<file path="config.mk">
export PLATFORM = asap7
export DESIGN_NAME = order_entry_flat
export DESIGN_NICKNAME = d
export VERILOG_FILES = /design/src/rtl/order_entry_if.sv /design/src/rtl/order_entry.sv /design/src/flat_wrapper.sv
export SDC_FILE = /design/constraint.sdc
export NUM_CORES = 1
export LEC_CHECK = 0
export ABC_CLOCK_PERIOD_IN_PS = 1500
export BUFFER_PORTS_ARGS = -buffer_cell BUFx2_ASAP7_75t_R
export CORE_ASPECT_RATIO = 0.9
export CORE_MARGIN = 0.5
export CORE_UTILIZATION = 60
export CORNER = WC
export CTS_BUF_LIST = BUFx4_ASAP7_75t_R BUFx8_ASAP7_75t_R
export CTS_CLUSTER_DIAMETER = 50
export DETAILED_ROUTE_END_ITERATION = 8
export PLACE_DENSITY = 0.85
export SETUP_SLACK_MARGIN = 30.0
export SLEW_MARGIN = 15
export SYNTH_ARGS = -nofsm -noshare
export SYNTH_HDL_FRONTEND = slang
export SYNTH_SLANG_ARGS = --single-unit
</file>
<file path="constraint.sdc">
# times in ps, capacitances in fF
create_clock -name clk -period 1500 [get_ports clk]
set_clock_uncertainty 5 [all_clocks]
set_input_delay 75 -clock clk [delete_from_list [all_inputs] [get_ports clk]]
set_output_delay 75 -clock clk [all_outputs]
set_load 1 [all_outputs]
</file>
<file path="src/rtl/order_entry_if.sv">
// Seller-side order/response channel of the order entry front end.
//   order_valid  : order presented, held until the seller replies or the wait times out
//   order_choice : item code driven to the seller's choice input
//   order_money  : credit driven to the seller's money input
//   resp_valid   : seller reply strobe
//   resp_item    : item dispensed (0 = none)
//   resp_avail   : seller availability code for the chosen item
//   resp_change  : remaining money returned by the seller
// master = order_entry, slave = seller core.
interface order_entry_if;
  logic       order_valid;
  logic [2:0] order_choice;
  logic [2:0] order_money;
  logic       resp_valid;
  logic [2:0] resp_item;
  logic [2:0] resp_avail;
  logic [2:0] resp_change;

  modport master (
    output order_valid, order_choice, order_money,
    input  resp_valid, resp_item, resp_avail, resp_change
  );

  modport slave (
    input  order_valid, order_choice, order_money,
    output resp_valid, resp_item, resp_avail, resp_change
  );
endinterface

</file>
<file path="src/rtl/order_entry.sv">
// Customer-side front end for the food seller core.
// Accumulates coins into a credit, captures a food selection, presents one
// (choice, money) order to the seller and pays out the returned change one
// unit per change_pulse.
// Ports:
//   clk, rst      : clock (rising edge), synchronous active-high reset
//   coin_pulse    : coin inserted strobe, coin_value = coin value in units
//   sel_pulse     : keypad strobe, sel_code 1..7 = item, 0 = cancel/refund
//   bus           : order/response channel to the seller (master side)
//   credit        : current credit for the display
//   coin_reject   : one-cycle pulse when a coin is refused
//   change_pulse  : one-cycle pulse per unit of change paid out
//   item_out      : last dispensed item, held until the next order
//   avail_out     : last availability code, held until the next order
//   busy          : high while an order or payout is in progress
module order_entry #(
  parameter int unsigned MAX_CREDIT   = 7,
  parameter int unsigned RESP_TIMEOUT = 16,
  parameter int unsigned PAY_GAP      = 2
) (
  input  logic          clk,
  input  logic          rst,
  input  logic          coin_pulse,
  input  logic [2:0]    coin_value,
  input  logic          sel_pulse,
  input  logic [2:0]    sel_code,
  order_entry_if.master bus,
  output logic [2:0]    credit,
  output logic          coin_reject,
  output logic          change_pulse,
  output logic [2:0]    item_out,
  output logic [2:0]    avail_out,
  output logic          busy
);

  localparam int unsigned TW = $clog2(RESP_TIMEOUT + 1);
  localparam int unsigned GW = $clog2(PAY_GAP + 1);

  typedef enum logic [1:0] {IDLE, ORDER, WAIT, PAYOUT} state_t;

  state_t        state_q, state_d;
  logic [2:0]    credit_q, credit_d;
  logic [2:0]    choice_q, choice_d;
  logic [2:0]    money_q, money_d;
  logic          valid_q, valid_d;
  logic [2:0]    payout_q, payout_d;
  logic [TW-1:0] timer_q, timer_d;
  logic [GW-1:0] gap_q, gap_d;
  logic [2:0]    item_q, item_d;
  logic [2:0]    avail_q, avail_d;
  logic          reject_q, reject_d;

  logic [3:0]    coin_sum;
  logic          coin_ok;
  logic [2:0]    credit_eff;
  logic [2:0]    resp_pay;
  logic          pay_now;

  // Coin is applied before a same-cycle selection, so the order sees credit_eff.
  assign coin_sum   = {1'b0, credit_q} + {1'b0, coin_value};
  assign coin_ok    = coin_pulse && (coin_value != '0) && (coin_sum <= 4'(MAX_CREDIT));
  assign credit_eff = coin_ok ? coin_sum[2:0] : credit_q;

  // The seller can never return more than it was given.
  assign resp_pay = (bus.resp_change > money_q) ? money_q : bus.resp_change;

  assign pay_now = (state_q == PAYOUT) && (gap_q == '0) && (payout_q != '0);

  always_comb begin
    state_d  = state_q;
    credit_d = credit_q;
    choice_d = choice_q;
    money_d  = money_q;
    valid_d  = valid_q;
    payout_d = payout_q;
    timer_d  = timer_q;
    gap_d    = gap_q;
    item_d   = item_q;
    avail_d  = avail_q;
    reject_d = coin_pulse && (state_q != IDLE);

    case (state_q)
      IDLE: begin
        reject_d = coin_pulse && (coin_value != '0) && !coin_ok;
        credit_d = credit_eff;
        if (sel_pulse && (credit_eff != '0)) begin
          if (sel_code != '0) begin
            choice_d = sel_code;
            money_d  = credit_eff;
            item_d   = '0;
            avail_d  = '0;
            state_d  = ORDER;
          end else begin
            payout_d = credit_eff;
            credit_d = '0;
            gap_d    = '0;
            state_d  = PAYOUT;
          end
        end
      end

      // order_valid is registered here, giving a two-cycle select-to-valid latency.
      ORDER: begin
        valid_d = 1'b1;
        timer_d = '0;
        state_d = WAIT;
      end

      WAIT: begin
        if (bus.resp_valid) begin
          item_d   = bus.resp_item;
          avail_d  = bus.resp_avail;
          payout_d = resp_pay;
          credit_d = '0;
          valid_d  = 1'b0;
          gap_d    = '0;
          state_d  = (resp_pay != '0) ? PAYOUT : IDLE;
        end else if (timer_q == TW'(RESP_TIMEOUT - 1)) begin
          item_d   = '0;
          payout_d = money_q;
          credit_d = '0;
          valid_d  = 1'b0;
          gap_d    = '0;
          state_d  = PAYOUT;
        end else begin
          timer_d = timer_q + 1'b1;
        end
      end

      PAYOUT: begin
        if (pay_now) begin
          payout_d = payout_q - 3'd1;
          gap_d    = GW'(PAY_GAP);
          if (payout_q == 3'd1) state_d = IDLE;
        end else if (payout_q == '0) begin
          state_d = IDLE;
        end else begin
          gap_d = gap_q - 1'b1;
        end
      end

      default: state_d = IDLE;
    endcase
  end

  always_ff @(posedge clk) begin
    if (rst) begin
      state_q  <= IDLE;
      credit_q <= '0;
      choice_q <= '0;
      money_q  <= '0;
      valid_q  <= 1'b0;
      payout_q <= '0;
      timer_q  <= '0;
      gap_q    <= '0;
      item_q   <= '0;
      avail_q  <= '0;
      reject_q <= 1'b0;
    end else begin
      state_q  <= state_d;
      credit_q <= credit_d;
      choice_q <= choice_d;
      money_q  <= money_d;
      valid_q  <= valid_d;
      payout_q <= payout_d;
      timer_q  <= timer_d;
      gap_q    <= gap_d;
      item_q   <= item_d;
      avail_q  <= avail_d;
      reject_q <= reject_d;
    end
  end

  assign bus.order_valid  = valid_q;
  assign bus.order_choice = choice_q;
  assign bus.order_money  = money_q;
  assign credit           = credit_q;
  assign coin_reject      = reject_q;
  assign change_pulse     = pay_now;
  assign item_out         = item_q;
  assign avail_out        = avail_q;
  assign busy             = (state_q != IDLE);

endmodule

</file>
<file path="src/flat_wrapper.sv">
// flat-port wrapper written by rule: the top's interface ports become plain ports
module order_entry_flat 
#(
  parameter int unsigned MAX_CREDIT   = 7,
  parameter int unsigned RESP_TIMEOUT = 16,
  parameter int unsigned PAY_GAP      = 2
)
  (clk, rst, coin_pulse, coin_value, sel_pulse, sel_code, credit, coin_reject, change_pulse, item_out, avail_out, busy, bus_order_valid, bus_order_choice, bus_order_money, bus_resp_valid, bus_resp_item, bus_resp_avail, bus_resp_change);
  order_entry_if bus_i ();
  input  logic clk;
  input  logic rst;
  input  logic coin_pulse;
  input  logic [2:0] coin_value;
  input  logic sel_pulse;
  input  logic [2:0] sel_code;
  output logic [2:0] credit;
  output logic coin_reject;
  output logic change_pulse;
  output logic [2:0] item_out;
  output logic [2:0] avail_out;
  output logic busy;
  output wire logic [$bits(bus_i.order_valid)-1:0] bus_order_valid;
  output wire logic [$bits(bus_i.order_choice)-1:0] bus_order_choice;
  output wire logic [$bits(bus_i.order_money)-1:0] bus_order_money;
  input wire logic [$bits(bus_i.resp_valid)-1:0] bus_resp_valid;
  input wire logic [$bits(bus_i.resp_item)-1:0] bus_resp_item;
  input wire logic [$bits(bus_i.resp_avail)-1:0] bus_resp_avail;
  input wire logic [$bits(bus_i.resp_change)-1:0] bus_resp_change;
  assign bus_order_valid = bus_i.order_valid;
  assign bus_order_choice = bus_i.order_choice;
  assign bus_order_money = bus_i.order_money;
  assign bus_i.resp_valid = bus_resp_valid;
  assign bus_i.resp_item = bus_resp_item;
  assign bus_i.resp_avail = bus_resp_avail;
  assign bus_i.resp_change = bus_resp_change;
  order_entry #(.MAX_CREDIT(MAX_CREDIT), .RESP_TIMEOUT(RESP_TIMEOUT), .PAY_GAP(PAY_GAP)) u_core (.clk(clk), .rst(rst), .coin_pulse(coin_pulse), .coin_value(coin_value), .sel_pulse(sel_pulse), .sel_code(sel_code), .bus(bus_i), .credit(credit), .coin_reject(coin_reject), .change_pulse(change_pulse), .item_out(item_out), .avail_out(avail_out), .busy(busy));
endmodule
</file>
<file path="asap7_excerpts/config.mk">
# From asap7/config.mk (excerpt)
# A value set with ?= is a default, which the design's own settings replace.
export DONT_USE_CELLS          = *x1p*_ASAP7* *xp*_ASAP7*
export DONT_USE_CELLS          += SDF* ICG*
export MIN_ROUTING_LAYER       ?= M2
export MIN_CLK_ROUTING_LAYER   ?= M4
export MAX_ROUTING_LAYER       ?= M7
</file>
<file path="asap7_excerpts/tech.lef">
# From asap7/lef/asap7_tech_1x_201209.lef (excerpt)
LAYER M2
  TYPE ROUTING ;
  DIRECTION HORIZONTAL ;
  WIDTH 0.018 ;
  PITCH 0.045 0.036 ;
END M2
LAYER M3
  TYPE ROUTING ;
  DIRECTION VERTICAL ;
  PITCH 0.036 ;
  WIDTH 0.018 ;
END M3
LAYER M4
  TYPE ROUTING ;
  DIRECTION HORIZONTAL ;
  PITCH 0.048 ;
  WIDTH 0.024 ;
END M4
LAYER M5
  TYPE ROUTING ;
  DIRECTION VERTICAL ;
  PITCH 0.048 ;
  WIDTH 0.024 ;
END M5
LAYER M6
  TYPE ROUTING ;
  DIRECTION HORIZONTAL ;
  PITCH 0.064 ;
  WIDTH 0.032 ;
END M6
LAYER M7
  TYPE ROUTING ;
  DIRECTION VERTICAL ;
  PITCH 0.064 ;
  WIDTH 0.032 ;
  TYPE ROUTING ;
  DIRECTION VERTICAL ;
END M7
# From asap7/lef/asap7sc7p5t_28_R_1x_220121a.lef (excerpt)
SITE asap7sc7p5t
  CLASS CORE ;
  SIZE 0.054 BY 0.270 ;
END asap7sc7p5t
</file>
<file path="asap7_excerpts/setRC.tcl">
# From asap7/setRC.tcl (excerpt)
# Resistance in kohm and capacitance in fF, per um of wire. Final timing uses extracted values instead.
set_layer_rc -layer M2 -resistance 4.62311E-02 -capacitance 1.84542E-01
set_layer_rc -layer M3 -resistance 3.63251E-02 -capacitance 1.53955E-01
set_layer_rc -layer M4 -resistance 2.03083E-02 -capacitance 1.89434E-01
set_layer_rc -layer M5 -resistance 1.93005E-02 -capacitance 1.71593E-01
set_layer_rc -layer M6 -resistance 1.18619E-02 -capacitance 1.76146E-01
set_layer_rc -layer M7 -resistance 1.25311E-02 -capacitance 1.47030E-01
set_wire_rc -signal -resistance 3.23151E-02 -capacitance 1.73323E-01
set_wire_rc -clock -resistance 5.13971E-02 -capacitance 1.44549E-01
</file>
<file path="asap7_excerpts/cells.lib">
/* Excerpt of the cell library that the flow read, with its values unchanged. Cells: for some kinds
   of gate, the type with the most instances after synthesis (run 1). Some cells of the worst setup
   path after layout (run 1) are included. Delay tables are given for some arcs of that path.
   Further tables are examples, with their first few index points only. All files have the units and
   conditions of the first. Everything else is left out. */
/* asap7/lib/NLDM/asap7sc7p5t_AO_RVT_SS_nldm_211120.lib.gz */
library (asap7sc7p5t_AO_RVT_SS_nldm_211120) {
  delay_model : table_lookup;
  capacitive_load_unit (1,ff);
  leakage_power_unit : "1pW";
  time_unit : "1ps";
  voltage_unit : "1V";
  nom_temperature : 100;
  nom_voltage : 0.63;
  operating_conditions (PVT_0P63V_100C) {
    process : 1;
    temperature : 100;
    voltage : 0.63;
  }
  cell (AO21x1_ASAP7_75t_R) {
    area : 0.08748;
    leakage_power () {
      value : 1595.57;
    }
    pin (Y) {
      direction : output;
      function : "(A1 * A2) + (B)";
      max_capacitance : 46.08;
    }
    pin (A1) {
      direction : input;
      capacitance : 0.514506;
      rise_capacitance : 0.514506;
      fall_capacitance : 0.50706;
    }
    pin (A2) {
      direction : input;
      capacitance : 0.528252;
      rise_capacitance : 0.528014;
      fall_capacitance : 0.528252;
    }
    pin (B) {
      direction : input;
      capacitance : 0.529141;
      rise_capacitance : 0.525341;
      fall_capacitance : 0.529141;
    }
  }
}
/* asap7/lib/NLDM/asap7sc7p5t_INVBUF_RVT_SS_nldm_220122.lib.gz */
library (asap7sc7p5t_INVBUF_RVT_SS_nldm_211120) {
  lu_table_template (delay_template_7x7_x1) {
    variable_1 : input_net_transition;
    variable_2 : total_output_net_capacitance;
  }
  cell (INVx1_ASAP7_75t_R) {
    area : 0.04374;
    leakage_power () {
      value : 707.158;
    }
    pin (Y) {
      direction : output;
      function : "!A";
      max_capacitance : 46.08;
      timing () {
        related_pin : "A";
        timing_sense : negative_unate;
        timing_type : combinational;
        cell_rise (delay_template_7x7_x1) {
          index_1 ("5, 10, 20, 40, 80, 160, 320");
          index_2 ("0.72, 1.44, 2.88, 5.76, 11.52, 23.04, 46.08");
          values ( \
            "9.93603, 14.6233, 23.8787, 42.3144, 79.1168, 152.711, 299.817", \
            "11.7055, 16.4251, 25.6911, 44.1006, 80.8881, 154.471, 301.598", \
            "15.21, 20.0288, 29.3156, 47.7034, 84.4857, 158.116, 305.027", \
            "20.1677, 26.8262, 36.9058, 55.3468, 92.0173, 165.379, 312.396", \
            "26.7299, 36.0015, 49.924, 70.5385, 107.323, 180.453, 327.172", \
            "35.0102, 47.861, 67.3146, 96.2208, 137.845, 211.234, 357.597", \
            "45.5214, 63.2034, 89.6068, 130.32, 188.379, 272.288, 419.513" \
          );
        }
      }
    }
    pin (A) {
      direction : input;
      capacitance : 0.578766;
      rise_capacitance : 0.578766;
      fall_capacitance : 0.578112;
    }
  }
}
/* asap7/lib/NLDM/asap7sc7p5t_OA_RVT_SS_nldm_211120.lib.gz */
library (asap7sc7p5t_OA_RVT_SS_nldm_211120) {
  lu_table_template (delay_template_7x7_x1) {
    variable_1 : input_net_transition;
    variable_2 : total_output_net_capacitance;
  }
  cell (OA31x2_ASAP7_75t_R) {
    area : 0.2187;
    pin (Y) {
      direction : output;
      function : "(A1 * B1) + (A2 * B1) + (A3 * B1)";
      max_capacitance : 92.16;
      timing () {
        related_pin : "A1";
        timing_sense : positive_unate;
        timing_type : combinational;
        cell_rise (delay_template_7x7_x1) {
          index_1 ("5, 10, 20, 40, 80, 160, 320");
          index_2 ("1.44, 2.88, 5.76, 11.52, 23.04, 46.08, 92.16");
          values ( \
            "39.5583, 45.8929, 56.6288, 76.0107, 113.396, 187.48, 335.189", \
            "41.0075, 47.3617, 58.0625, 77.4741, 114.858, 188.915, 336.653", \
            "44.0823, 50.4466, 61.1703, 80.561, 117.95, 192.028, 339.755", \
            "51.0581, 57.365, 68.0816, 87.4607, 124.84, 198.905, 346.632", \
            "63.6343, 70.0246, 80.8085, 100.151, 137.555, 211.662, 359.405", \
            "82.6402, 89.4146, 100.492, 120.187, 157.471, 231.602, 379.323", \
            "110.51, 117.967, 129.418, 148.822, 186.708, 260.881, 408.937" \
          );
        }
      }
    }
    pin (A1) {
      direction : input;
      capacitance : 0.82115;
      rise_capacitance : 0.811199;
      fall_capacitance : 0.82115;
    }
    pin (A2) {
      direction : input;
      capacitance : 0.825409;
      rise_capacitance : 0.817764;
      fall_capacitance : 0.825409;
    }
    pin (A3) {
      direction : input;
      capacitance : 1.00409;
      rise_capacitance : 1.00409;
      fall_capacitance : 1.00095;
    }
    pin (B1) {
      direction : input;
      capacitance : 0.466158;
      rise_capacitance : 0.466158;
      fall_capacitance : 0.460457;
    }
  }
}
/* asap7/lib/NLDM/asap7sc7p5t_SEQ_RVT_SS_nldm_220123.lib */
library (asap7sc7p5t_SEQ_RVT_SS_nldm_220123) {
  power_lut_template (passive_power_template_7x1) {
    variable_1 : input_transition_time;
  }
  cell (DFFHQNx1_ASAP7_75t_R) {
    area : 0.2916;
    leakage_power () {
      value : 3148.24;
    }
    pin (QN) {
      direction : output;
      function : "IQN";
      max_capacitance : 46.08;
    }
    pin (CLK) {
      direction : input;
      capacitance : 0.446638;
      rise_capacitance : 0.446567;
      fall_capacitance : 0.446638;
      internal_power () {
        when : "(!D * !QN)";
        fall_power (passive_power_template_7x1) {
          index_1 ("5, 10, 20");
          values ( \
            "0.451302, 0.449199, 0.445102" \
          );
        }
      }
    }
    pin (D) {
      direction : input;
      capacitance : 0.524726;
      rise_capacitance : 0.524726;
      fall_capacitance : 0.518657;
    }
    ff (IQN,IQNN) {
      clocked_on : "CLK";
      next_state : "!D";
    }
  }
}
/* asap7/lib/NLDM/asap7sc7p5t_SIMPLE_RVT_SS_nldm_211120.lib.gz */
library (asap7sc7p5t_SIMPLE_RVT_SS_nldm_211120) {
  cell (NAND2x1_ASAP7_75t_R) {
    area : 0.08748;
    leakage_power () {
      value : 1019.9;
    }
    pin (Y) {
      direction : output;
      function : "(!A) + (!B)";
      max_capacitance : 46.08;
    }
    pin (A) {
      direction : input;
      capacitance : 0.924899;
      rise_capacitance : 0.924899;
      fall_capacitance : 0.89242;
    }
    pin (B) {
      direction : input;
      capacitance : 0.924444;
      rise_capacitance : 0.924352;
      fall_capacitance : 0.924444;
    }
  }
}
</file>
Yosys cells after proc, flatten, opt, wreduce, memory -nomap -nowiden --
Cells that the tools add are included.
Storage, ports and cells: flip-flop bits (word level) 29, word-level logic and storage cells 104, bits in writable memories 0, latch bits 0, memories 0, memory bits (read-only) 0, input bits 20
Cells by class: eq/ne operators 16, shifts and indexed selects 0, mux-type cells 42, reduce and logical (&&, ||, !) cells 29, bitwise operators 0, multiply operators 0, add/subtract/negate cells 4, magnitude comparators 2, div/mod/pow operators 0
Operators with widths (number):
- $mux W3 | 15
- $mux W2 | 14
- $pmux W3 S2 | 3
- $reduce_bool A3 Y1 | 6
- $reduce_and A4 Y1 | 3
- $mux W5 | 2
- $ne A2 B2 Y1 const B | 5
- $pmux W5 S2 | 1
- $reduce_and A5 Y1 | 2
- $ne A3 B3 Y1 const B | 3
- $pmux W3 S3 | 1
- $pmux W2 S4 | 1
- $logic_and A1 B1 Y1 | 7
- $pmux W2 S3 | 1
- $reduce_and A3 Y1 | 2
- $reduce_bool A2 Y1 | 3
- $add A5 B1 Y5 const B | 1
- $eq A5 B4 Y1 const B | 1
- $add A3 B3 Y4 | 1
- $eq A2 B2 Y1 const B | 2
- $le A4 B3 Y1 const B | 1
- $logic_not A2 Y1 | 2
- $ne A2 B1 Y1 const B | 2
- $reduce_and A2 Y1 | 2
- 10 further kinds | 12

Logic depth before layout (Yosys ltp) --
Gate-level depths: netlist (run 1).
word-level depth 8, gate-level depth with buffers 11, gate-level depth less buffers 10

Worst setup path before layout (run 1) --
OpenSTA, ideal clock, no wires.
kind flip-flop to flip-flop, from register u_core.credit_q[0] (netlist: u_core.credit[0]), to register u_core.avail_q[1] (netlist: u_core.avail_out[1]), stages on the path, launching flop included 12, clock period less this slack 608.2 ps, library setup time 29.9 ps, arrival 573.3 ps, data required time 1465.1 ps, setup slack 891.8 ps, cell sequence DFFHQNx1 INVx1 NAND2x1 INVx1 FAx1 INVx1 OR3x1 OR3x1 AOI211x1 BUFx3 OR5x2 OAI21x1
Between the ends: cells in the longest elaborated chain, start to end 8
RTL lines:
- start: declaration | RTL line order_entry.sv:42 | logic [2:0] credit_q, credit_d;
- start signal: assignment | RTL line order_entry.sv:161 | credit_q <= credit_d;
- $add A3 B3 Y4 | RTL line order_entry.sv:60 | assign coin_sum = {1'b0, credit_q} + {1'b0, coin_value};
- $le A4 B3 Y1 | RTL line order_entry.sv:61 | assign coin_ok = coin_pulse && (coin_value != '0) && (coin_sum <= 4'(MAX_CREDIT));
- $logic_and A1 B1 Y1 | RTL line order_entry.sv:61
- $mux W3 (*) | RTL line order_entry.sv:62 | assign credit_eff = coin_ok ? coin_sum[2:0] : credit_q;
- $reduce_bool A3 Y1 (*) | RTL line order_entry.sv:86 | if (sel_pulse && (credit_eff != '0)) begin
- $logic_and A1 B1 Y1 (*) | RTL line order_entry.sv:86
- $ne A2 B1 Y1 (no source line) (*)
- $reduce_and A4 Y1 (no source line) (*)
- end signal: assignment | RTL line order_entry.sv:169 | avail_q <= avail_d;
- end: declaration | RTL line order_entry.sv:50 | logic [2:0] avail_q, avail_d;
Every way passes the cells marked *; elsewhere a longest branch is shown, timed or not. A chain may end at the register's enable or synchronous reset.

Worst setup path after layout (run 1) --
from register u_core.credit_q[0] (netlist: u_core.credit[0]), to register u_core.gap_q[0]
Between the ends: cells in the longest elaborated chain, start to end 8
RTL lines:
- $add A3 B3 Y4 | RTL line order_entry.sv:60
- $le A4 B3 Y1 | RTL line order_entry.sv:61
- $logic_and A1 B1 Y1 | RTL line order_entry.sv:61
- $mux W3 (*) | RTL line order_entry.sv:62
- $reduce_bool A3 Y1 (*) | RTL line order_entry.sv:86
- $logic_and A1 B1 Y1 (*) | RTL line order_entry.sv:86
- $ne A2 B1 Y1 (no source line) (*)
- $reduce_and A5 Y1 (no source line) (*)
- end signal: assignment | RTL line order_entry.sv:167 | gap_q <= gap_d;
- end: declaration | RTL line order_entry.sv:48 | logic [GW-1:0] gap_q, gap_d;
Marked as above.

The excerpt's cells in the synthesized netlist (run 1) --
Cells by type:
- INVx1 | number 32, area of all instances 1.400 um2
- DFFHQNx1 | number 29, area of all instances 8.456 um2
- AO21x1 | number 23, area of all instances 2.012 um2
- NAND2x1 | number 19, area of all instances 1.662 um2
- OA31x2 | number 4, area of all instances 0.875 um2
- other types (33) | number 145, area of all instances 15.674 um2
- total | number 252, area of all instances 30.079 um2

Slew, load and delay along the final worst setup path (run 1) --
Extracted parasitics: loads include the wires, and delays are computed at the effective capacitance, not at the whole load.
Launch: kind flip-flop to flip-flop, clock arrival at the launching flip-flop 75.5 ps
Arc by arc:
- DFFHQNx1 | timing arc CLK to QN, edges rise to fall, input wire delay 0.0 ps, input transition 28.3 ps, fanout 2, load 1.58 fF, arc delay 86.7 ps
- INVx1 | timing arc A to Y, edges fall to rise, input wire delay 0.1 ps, input transition 41.6 ps, fanout 6, load 4.54 fF, arc delay 48.0 ps
- NAND2x1 | timing arc A to Y, edges rise to fall, input wire delay 0.3 ps, input transition 73.7 ps, fanout 3, load 2.37 fF, arc delay 33.3 ps
- INVx1 | timing arc A to Y, edges fall to rise, input wire delay 0.1 ps, input transition 35.8 ps, fanout 1, load 1.48 fF, arc delay 25.7 ps
- FAx1 | timing arc CI to CON, edges rise to fall, input wire delay 0.1 ps, input transition 30.6 ps, fanout 6, load 4.52 fF, arc delay 62.3 ps
- FAx1 | timing arc CON to SN, edges fall to rise, input wire delay 0.0 ps, input transition 106.0 ps, fanout 2, load 1.37 fF, arc delay 50.0 ps
- INVx1 | timing arc A to Y, edges rise to fall, input wire delay 0.1 ps, input transition 84.3 ps, fanout 2, load 1.17 fF, arc delay 29.8 ps
- OR3x1 | timing arc C to Y, edges fall to fall, input wire delay 0.0 ps, input transition 31.6 ps, fanout 1, load 0.63 fF, arc delay 47.7 ps
- OR3x1 | timing arc C to Y, edges fall to fall, input wire delay 0.0 ps, input transition 18.3 ps, fanout 2, load 2.07 fF, arc delay 55.3 ps
- AOI211x1 | timing arc A2 to Y, edges fall to rise, input wire delay 0.3 ps, input transition 33.1 ps, fanout 12, load 10.30 fF, arc delay 115.9 ps
- OA31x2 | timing arc A1 to Y, edges rise to rise, input wire delay 2.2 ps, input transition 237.4 ps, fanout 1, load 0.59 fF, arc delay 91.9 ps
- OA21x2 | timing arc A1 to Y, edges rise to rise, input wire delay 0.0 ps, input transition 22.1 ps, fanout 1, load 0.56 fF, arc delay 32.3 ps
At the end point: arrival 757.8 ps, data required time 1552.2 ps, setup slack 794.4 ps

==> summary.txt, run 1 <==
Yosys
  – Netlist cell types: 38
  – Post-synthesis sequential area ratio: 0.281
  – Yosys top cell area share: 0.281
  – #FFs+latches synth: 29
  – Post-synth top area cell: DFFHQNx1
  – Synth Area per Inst: 0.119 um2
  – Main synth FF type: DFFHQNx1
  – Ys Warns: 1
  – Mapped cell area: 30.1 um2
  – Syn Inst Count: 252
  – Post-synthesis net count: 273
  – Asr flop ratio synth: 0
  – Top cells by area, synth: DFFHQNx1 28%, AO21x1 6.7%, NAND2x1 5.5%

Worst setup path
  – Critical Path Sink Type: flop
  – CP Cell Sequence: INVx1, NAND2x1, INVx1, FAx1, INVx1, OR3x1, OR3x1, AOI211x1, OA31x2, OA21x2
  – CP most frequent cell: INVx1
  – Worst path max stage delay: 116 ps
  – Crit path kind: reg -> reg
  – Critical path launch point: u_core.credit[0]
  – Worst r2r path cells: 10
  – Setup slack, reg-to-reg: 794 ps
  – Maximum fanout along the worst path: 12
  – Reg2reg start: u_core.credit[0]
  – Req. time, crit path: 1552 ps
  – Crit-path slowest cell: AOI211x1
  – R2R Path End: u_core.gap_q[0]
  – Kind of start point of the critical path: flop
  – Critical Path Sink: u_core.gap_q[0]
  – Worst Path Arrival: 758 ps

Timing
  – Final setup margin: 794 ps
  – Final critical-path required period: 706 ps
  – Hold Violations, Final: 0
  – RSZ-0062 raised after global routing: false
  – Rel. slew slack: 0.258
  – Peak Freq: 1420 MHz
  – Final max-slew violation count: 0
  – Setup-failing EPs final: 0
  – Setup TNS: 0 ps
  – Fin crit share: 0.470
  – Slew @ Worst Pin: 237 ps

Pwr
  – Combinational power share: 0.466
  – Seq pwr share: 0.354
  – Power per Cell Area: 2230 nW/um2
  – Net Sw Frac: 0.382
  – P_leak: 0.395 uW
  – Max IR drop VDD: 0.729 mV
  – Pwr Total: 74.0 uW
  – Clk network pwr share: 0.180
  – Cell Int Power: 45.3 uW
  – Sw Pwr: 28.3 uW

Detailed routing
  – Initial DRT Pass Iterations: 2
  – Initial DRC Count: 53
  – Vias per cell: 7.04
  – DR WL/cell: 1.60 um
  – WL final: 519 um
  – Antenna-violating nets left: 0
  – Drt drc: 0
  – Vias: 2280

CTS
  – # clock sinks: 29
  – Worst-path clk slew: 30 ps
  – Setup bufs post-CTS: 0
  – CTS max path bufs: 2
  – # hold bufs at CTS: 0
  – Worst-Skew Late Latency: 77 ps
  – Num CTS Buffers: 5
  – H-tree lvl count: 2
  – CTS tree: built
  – Root Buffer: BUFx4
  – Post-cts sizing count: 0

Global routing
  – Total grt overflow: 0
  – Overall Global Routing Usage: 0.106
  – Largest net degree at the start of global routing: 22
  – First-pass GRT wire length: 874 um
  – Number of global-route vias before repair: 2161

Placed design
  – Placed Area: 32.4 um2
  – DP Cell Count: 317
  – Hpwl dp: 399 um
  – Port Buffers: 38
  – Worst slack, placed: 794 ps
  – GPL Wtd Cong: 0.496

Floorplanning
  – Die Y: 7.72 um
  – Std-Cell Rows: 24
  – IO Pins: 39
  – Die Span X: 8.46 um
  – Core area: 47.9 um2
  – Starting Density: 0.627
  – Die ar.: 65.3 um2

Layout
  – Most common cell after layout, fill and taps aside: BUFx2
  – Fillers: 293
  – Design area: 33.2 um2
  – Fraction of layout cells with a size suffix above 1: 0.312
  – Final std cells w/o fill: 324
  – Final layout net count: 297
  – Area Growth Syn to Fin: 10.4%
  – Ant diodes: 0
  – Most frequent cells in the layout: 38 x BUFx2, 32 x INVx1, 29 x DFFHQNx1

Status
  – Status: finished clean

Worst hold path
  – Hold Crit Class: in -> reg

Job
  – Max Cap Viol: 0
power by group through the flow:
stage	Combinational (uW)	Clock [uW]	Sequential [uW]
3_5_place_dp	34.3	0	26.9
3_3_place_gp	34.0	0	26.8
2_1_floorplan	32.4	0	25.1
5_1_grt	36.1	13.8	26.4
4_1_cts	34.4	13.3	26.2
6_report	34.5	13.3	26.2
flip-flops by register name, summed over array words and instances, names as in the netlist, 2 cells and up:
register and flops:
u_core.bus.order_choice 3, u_core.timer_q 5, u_core.credit 3, u_core.avail_out 3
u_core.payout_q 3, u_core.state_q 2, u_core.bus.order_money 3, u_core.item_out 3
u_core.gap_q 2
area by class of cell:
type	instances	area, um2	area share
well taps	48	1.40	0.0421
flip-flops and latches	29	8.46	0.255
clock buffers	7	0.787	0.0237
multi-input cells	169	18.3	0.552
repair buffers	38	2.77	0.0834
inverters	33	1.46	0.0439
Yosys cell counts, types with 6 or more instances:
| cell type | count |
|---|---|
| AND3x1 | 12 |
| AND4x1 | 8 |
| AO21x1 | 23 |
| AO32x1 | 7 |
| AOI211x1 | 6 |
| BUFx2 | 13 |
| DFFHQNx1 | 29 |
| INVx1 | 32 |
| NAND2x1 | 19 |
| NOR2x1 | 16 |
| OA211x2 | 6 |
| OA21x2 | 9 |
| OAI21x1 | 6 |
| OR2x2 | 7 |
| OR3x1 | 11 |
worst min-delay path by stage:
stage | depth (start not counted) | slack, ps | from | to
detailed placement | 1 | 74 | u_core.timer_q[3] | u_core.timer_q[3]
CTS | 2 | 27 | bus_resp_item[1] | u_core.item_out[1]
global placement | 1 | 73 | u_core.timer_q[4] | u_core.timer_q[4]
global route | 2 | 26 | bus_resp_item[1] | u_core.item_out[1]
finish | 2 | 27 | bus_resp_item[1] | u_core.item_out[1]
floorplan | 1 | 69 | u_core.timer_q[4] | u_core.timer_q[4]
worst max-delay path, delay by kind of cell (launching register included):
family | cells | cell delay, ps
buffers and inverters | 3 | 103
AOI/OAI and AO/OA | 3 | 240
and+or+nand+nor | 3 | 136
DFF | 1 | 87
adders and majority gates | 1 | 112
metal layers:
metal / vias to the layer above / GRT usage / wire, um
M1: 921 / - / -
M2: 1219 / 0.237 / 207
M3: 110 / 0.216 / 261
M4: 30 / 0.0388 / 34
M5: 0 / 0.0245 / 16
M6: 0 / 0 / 0
M7: - / 0 / 0
cell families after synthesis:
kind of cell | after synthesis | share of synthesized area
flip-flops | 29 | 0.281
XOR/XNOR | 3 | 0.0160
adder cells (fa/ha/maj) | 2 | 0.0111
buffers and inverters | 54 | 0.109
AO/OA/AOI/OAI | 73 | 0.297
AND/OR/NAND/NOR | 91 | 0.286
metrics by stage:
stage / util / hold WS, ps
5_1_grt: 0.693 / 25.7
3_3_place_gp: 0.676 / 73.1
4_1_cts: 0.693 / 26.8
3_5_place_dp: 0.676 / 73.8
2_1_floorplan: - / 68.7
6_report: 0.693 / 26.5
(Power assumes the default switching activity.)
==> run 2: changes to the inputs <==
--- a/config.mk
+++ b/config.mk
@@ -5,16 +5,17 @@
 export SDC_FILE = /design/constraint.sdc
 export NUM_CORES = 1
 export LEC_CHECK = 0
-export ABC_CLOCK_PERIOD_IN_PS = 1500
+export ABC_AREA = 1
+export ABC_CLOCK_PERIOD_IN_PS = 585
 export BUFFER_PORTS_ARGS = -buffer_cell BUFx2_ASAP7_75t_R
 export CORE_ASPECT_RATIO = 0.9
 export CORE_MARGIN = 0.5
-export CORE_UTILIZATION = 60
+export CORE_UTILIZATION = 53
 export CORNER = WC
 export CTS_BUF_LIST = BUFx4_ASAP7_75t_R BUFx8_ASAP7_75t_R
 export CTS_CLUSTER_DIAMETER = 50
 export DETAILED_ROUTE_END_ITERATION = 8
-export PLACE_DENSITY = 0.85
+export PLACE_DENSITY = 0.8
 export SETUP_SLACK_MARGIN = 30.0
 export SLEW_MARGIN = 15
 export SYNTH_ARGS = -nofsm -noshare
==> constraint.sdc (replaced) <==
# times in ps, capacitances in fF
create_clock -name clk -period 585 [get_ports clk]
set_clock_uncertainty 5 [all_clocks]
set_input_delay 29.25 -clock clk [delete_from_list [all_inputs] [get_ports clk]]
set_output_delay 29.25 -clock clk [all_outputs]
set_load 1 [all_outputs]
==> summary.txt, run 2 <==
Status
  – Status: finished clean

Detailed routing
  – WL final: 518 um
  – Drt drc: 0
  – Antenna-violating nets left: 0
  – Vias: 2255
  – Vias per cell: 6.08
  – DR WL/cell: 1.40 um
  – Initial DRC Count: 22
  – Initial DRT Pass Iterations: 2

Global routing
  – First-pass GRT wire length: 872 um
  – Overall Global Routing Usage: 0.0942
  – Total grt overflow: 0
  – M3 usage: 0.196
  – GR Util M4: 0.0256
  – Busiest grt layer: M2
  – GRT M2 Usage: 0.207
  – Largest net degree at the start of global routing: 16
  – Number of global-route vias before repair: 2175

Timing
  – Setup-failing EPs final: 0
  – Final max-slew violation count: 0
  – Final setup margin: 49.0 ps
  – Fin crit share: 0.916
  – Peak Freq: 1870 MHz
  – RSZ-0062 raised after global routing: true
  – Hold Violations, Final: 0
  – Slew @ Worst Pin: 142 ps
  – Final critical-path required period: 536 ps
  – Rel. slew slack: 0.557
  – Setup TNS: 0 ps

CTS
  – # clock sinks: 29
  – Worst-path clk slew: 29 ps
  – Worst-Skew Late Latency: 76 ps
  – H-tree lvl count: 2
  – Num CTS Buffers: 5
  – Root Buffer: BUFx4
  – CTS tree: built
  – CTS max path bufs: 2

Yosys
  – Most frequent cell after synthesis: NAND2x1
  – Post-synthesis sequential area ratio: 0.282
  – Yosys top cell area share: 0.282
  – Post-synth top area cell: DFFHQNx1
  – Top cells by area, synth: DFFHQNx1 28%, NAND2x1 12%, AOI21x1 12%
  – #FFs+latches synth: 29
  – Ys Warns: 1
  – Post-synthesis net count: 282
  – Asr flop ratio synth: 0
  – Syn Inst Count: 261
  – Mapped cell area: 30.0 um2
  – Main synth FF type: DFFHQNx1
  – Synth Area per Inst: 0.115 um2
  – Netlist cell types: 28
  – Synth cell count leaders: 42 x NAND2x1, 40 x INVx1, 31 x AOI21x1

Floorplanning
  – Die ar.: 72.6 um2
  – Die Y: 8.13 um
  – Die Span X: 8.93 um
  – Std-Cell Rows: 26
  – IO Pins: 39
  – Core area: 55.3 um2
  – Starting Density: 0.541

Job
  – Max Cap Viol: 0

Placed design
  – DP Cell Count: 349
  – Port Buffers: 38
  – Hpwl dp: 416 um
  – Worst slack, placed: 26.5 ps
  – GPL Wtd Cong: 0.524

Layout
  – Max reg flops: 5
  – Ant diodes: 0
  – Most common cell after layout, fill and taps aside: BUFx2
  – Area Growth Syn to Fin: 20.1%
  – Final std cells w/o fill: 371
  – Fraction of layout cells with a size suffix above 1: 0.329
  – Core Util, Final: 0.650
  – Most frequent cells in the layout: 57 x BUFx2, 43 x NAND2x1, 39 x INVx1
  – Most flop-heavy register: u_core.timer_q
  – Fillers: 305
  – Final layout net count: 340

Pwr
  – P_leak: 0.407 uW
  – Power per Cell Area: 8080 nW/um2
  – Max IR drop VDD: 2.13 mV
  – Pwr Total: 291 uW

Worst setup path
  – Kind of start point of the critical path: flop
  – Maximum fanout along the worst path: 8
  – Critical Path Sink Type: flop
  – Crit path kind: reg -> reg
  – Req. time, crit path: 636 ps
  – Worst Path Arrival: 587 ps

Worst hold path
  – Hold Crit Class: in -> reg
-- run 2: changes by cell type in the layout (fill, tap and decap cells not counted), moves of 11 or more --
cell / previous run / this run
OAI21x1: 6 / 21
OR3x1: 11 / 0
NAND2x1: 19 / 43
BUFx2: 38 / 57
AO21x1: 23 / 8
AOI21x1: 4 / 31
-- run 2: cell families (layout without fill, tap and decap cells) --
kind of cell,count (synthesis),count (layout),synth area share
buffers and inverters,55,112,0.0949
and+or+nand+nor,103,104,0.333
adders and majority gates,2,2,0.0112
xor gates and xnor gates,2,2,0.0107
AOI/OAI and AO/OA,70,70,0.268
DFF,29,29,0.282
-- run 2: cell type report --
| class | count | area [um2] | share of cell area |
|---|---|---|---|
| Multi-Input combinational cell | 178 | 18.7 | 0.521 |
| Sequential cell | 29 | 8.46 | 0.235 |
| Inverter | 48 | 2.32 | 0.0644 |
| Clock buffer | 7 | 0.787 | 0.0219 |
| Timing Repair Buffer | 57 | 4.16 | 0.115 |
| Tap cell | 52 | 1.52 | 0.0421 |
-- run 2: final timing paths --
check                                   from                         end  slack, ps  depth (start not counted)
setup / recovery            u_core.credit[0]          u_core.payout_q[0]         49                         11
hold / removal                           rst             u_core.gap_q[0]          5                          2
setup reg to reg            u_core.credit[0]          u_core.payout_q[0]         49                         11
hold reg to reg   u_core.bus.order_choice[1]  u_core.bus.order_choice[1]         74                          1
-- run 2: what timing repair did --
item | CTS | global route
setup endpoints to repair | 6 | 15
setup buffers | 4 | 2
hold endpoints to repair | 7 | 1
cloned | 1 | 0
resized for setup | 0 | 1
hold buffers | 7 | 1
pin swaps | 2 | 9
-- run 2: power by group --
part / internal (uW) / switching (uW) / leakage (uW)
sequential: 69.6 / 10.6 / 0.0770
clock: 18.9 / 14.8 / 0.0132
combinational: 70.7 / 106 / 0.317
-- run 2: metal layers --
metal  routed length [um]  vias to the layer above
M7                      0                        -
M5                     13                        0
M4                     40                       23
M3                    260                      107
M2                    203                     1185
M1                      -                      940
M6                      0                        0
-- run 2: through the flow --
| stage | hold slack (ps) | area [um2] |
|---|---|---|
| after floorplan | 35.8 | 30.0 |
| after CTS | 0.181 | 35.8 |
| final | 4.70 | 36.0 |
| after global routing | 6.16 | 36.0 |
| after global placement | 66.7 | 34.1 |
| after detailed placement | 67.7 | 34.1 |
-- run 2: critical path: stages (launching register included) --
cell	delay, ps
DFFHQNx1	87
NOR2x1	27
FAx1	57
INVx1	42
OAI21x1	29
NAND2x1	29
NOR2x2	23
AOI21x1	21
AOI21x1	67
OAI21x1	57
AND2x2	52
NOR2x2	16
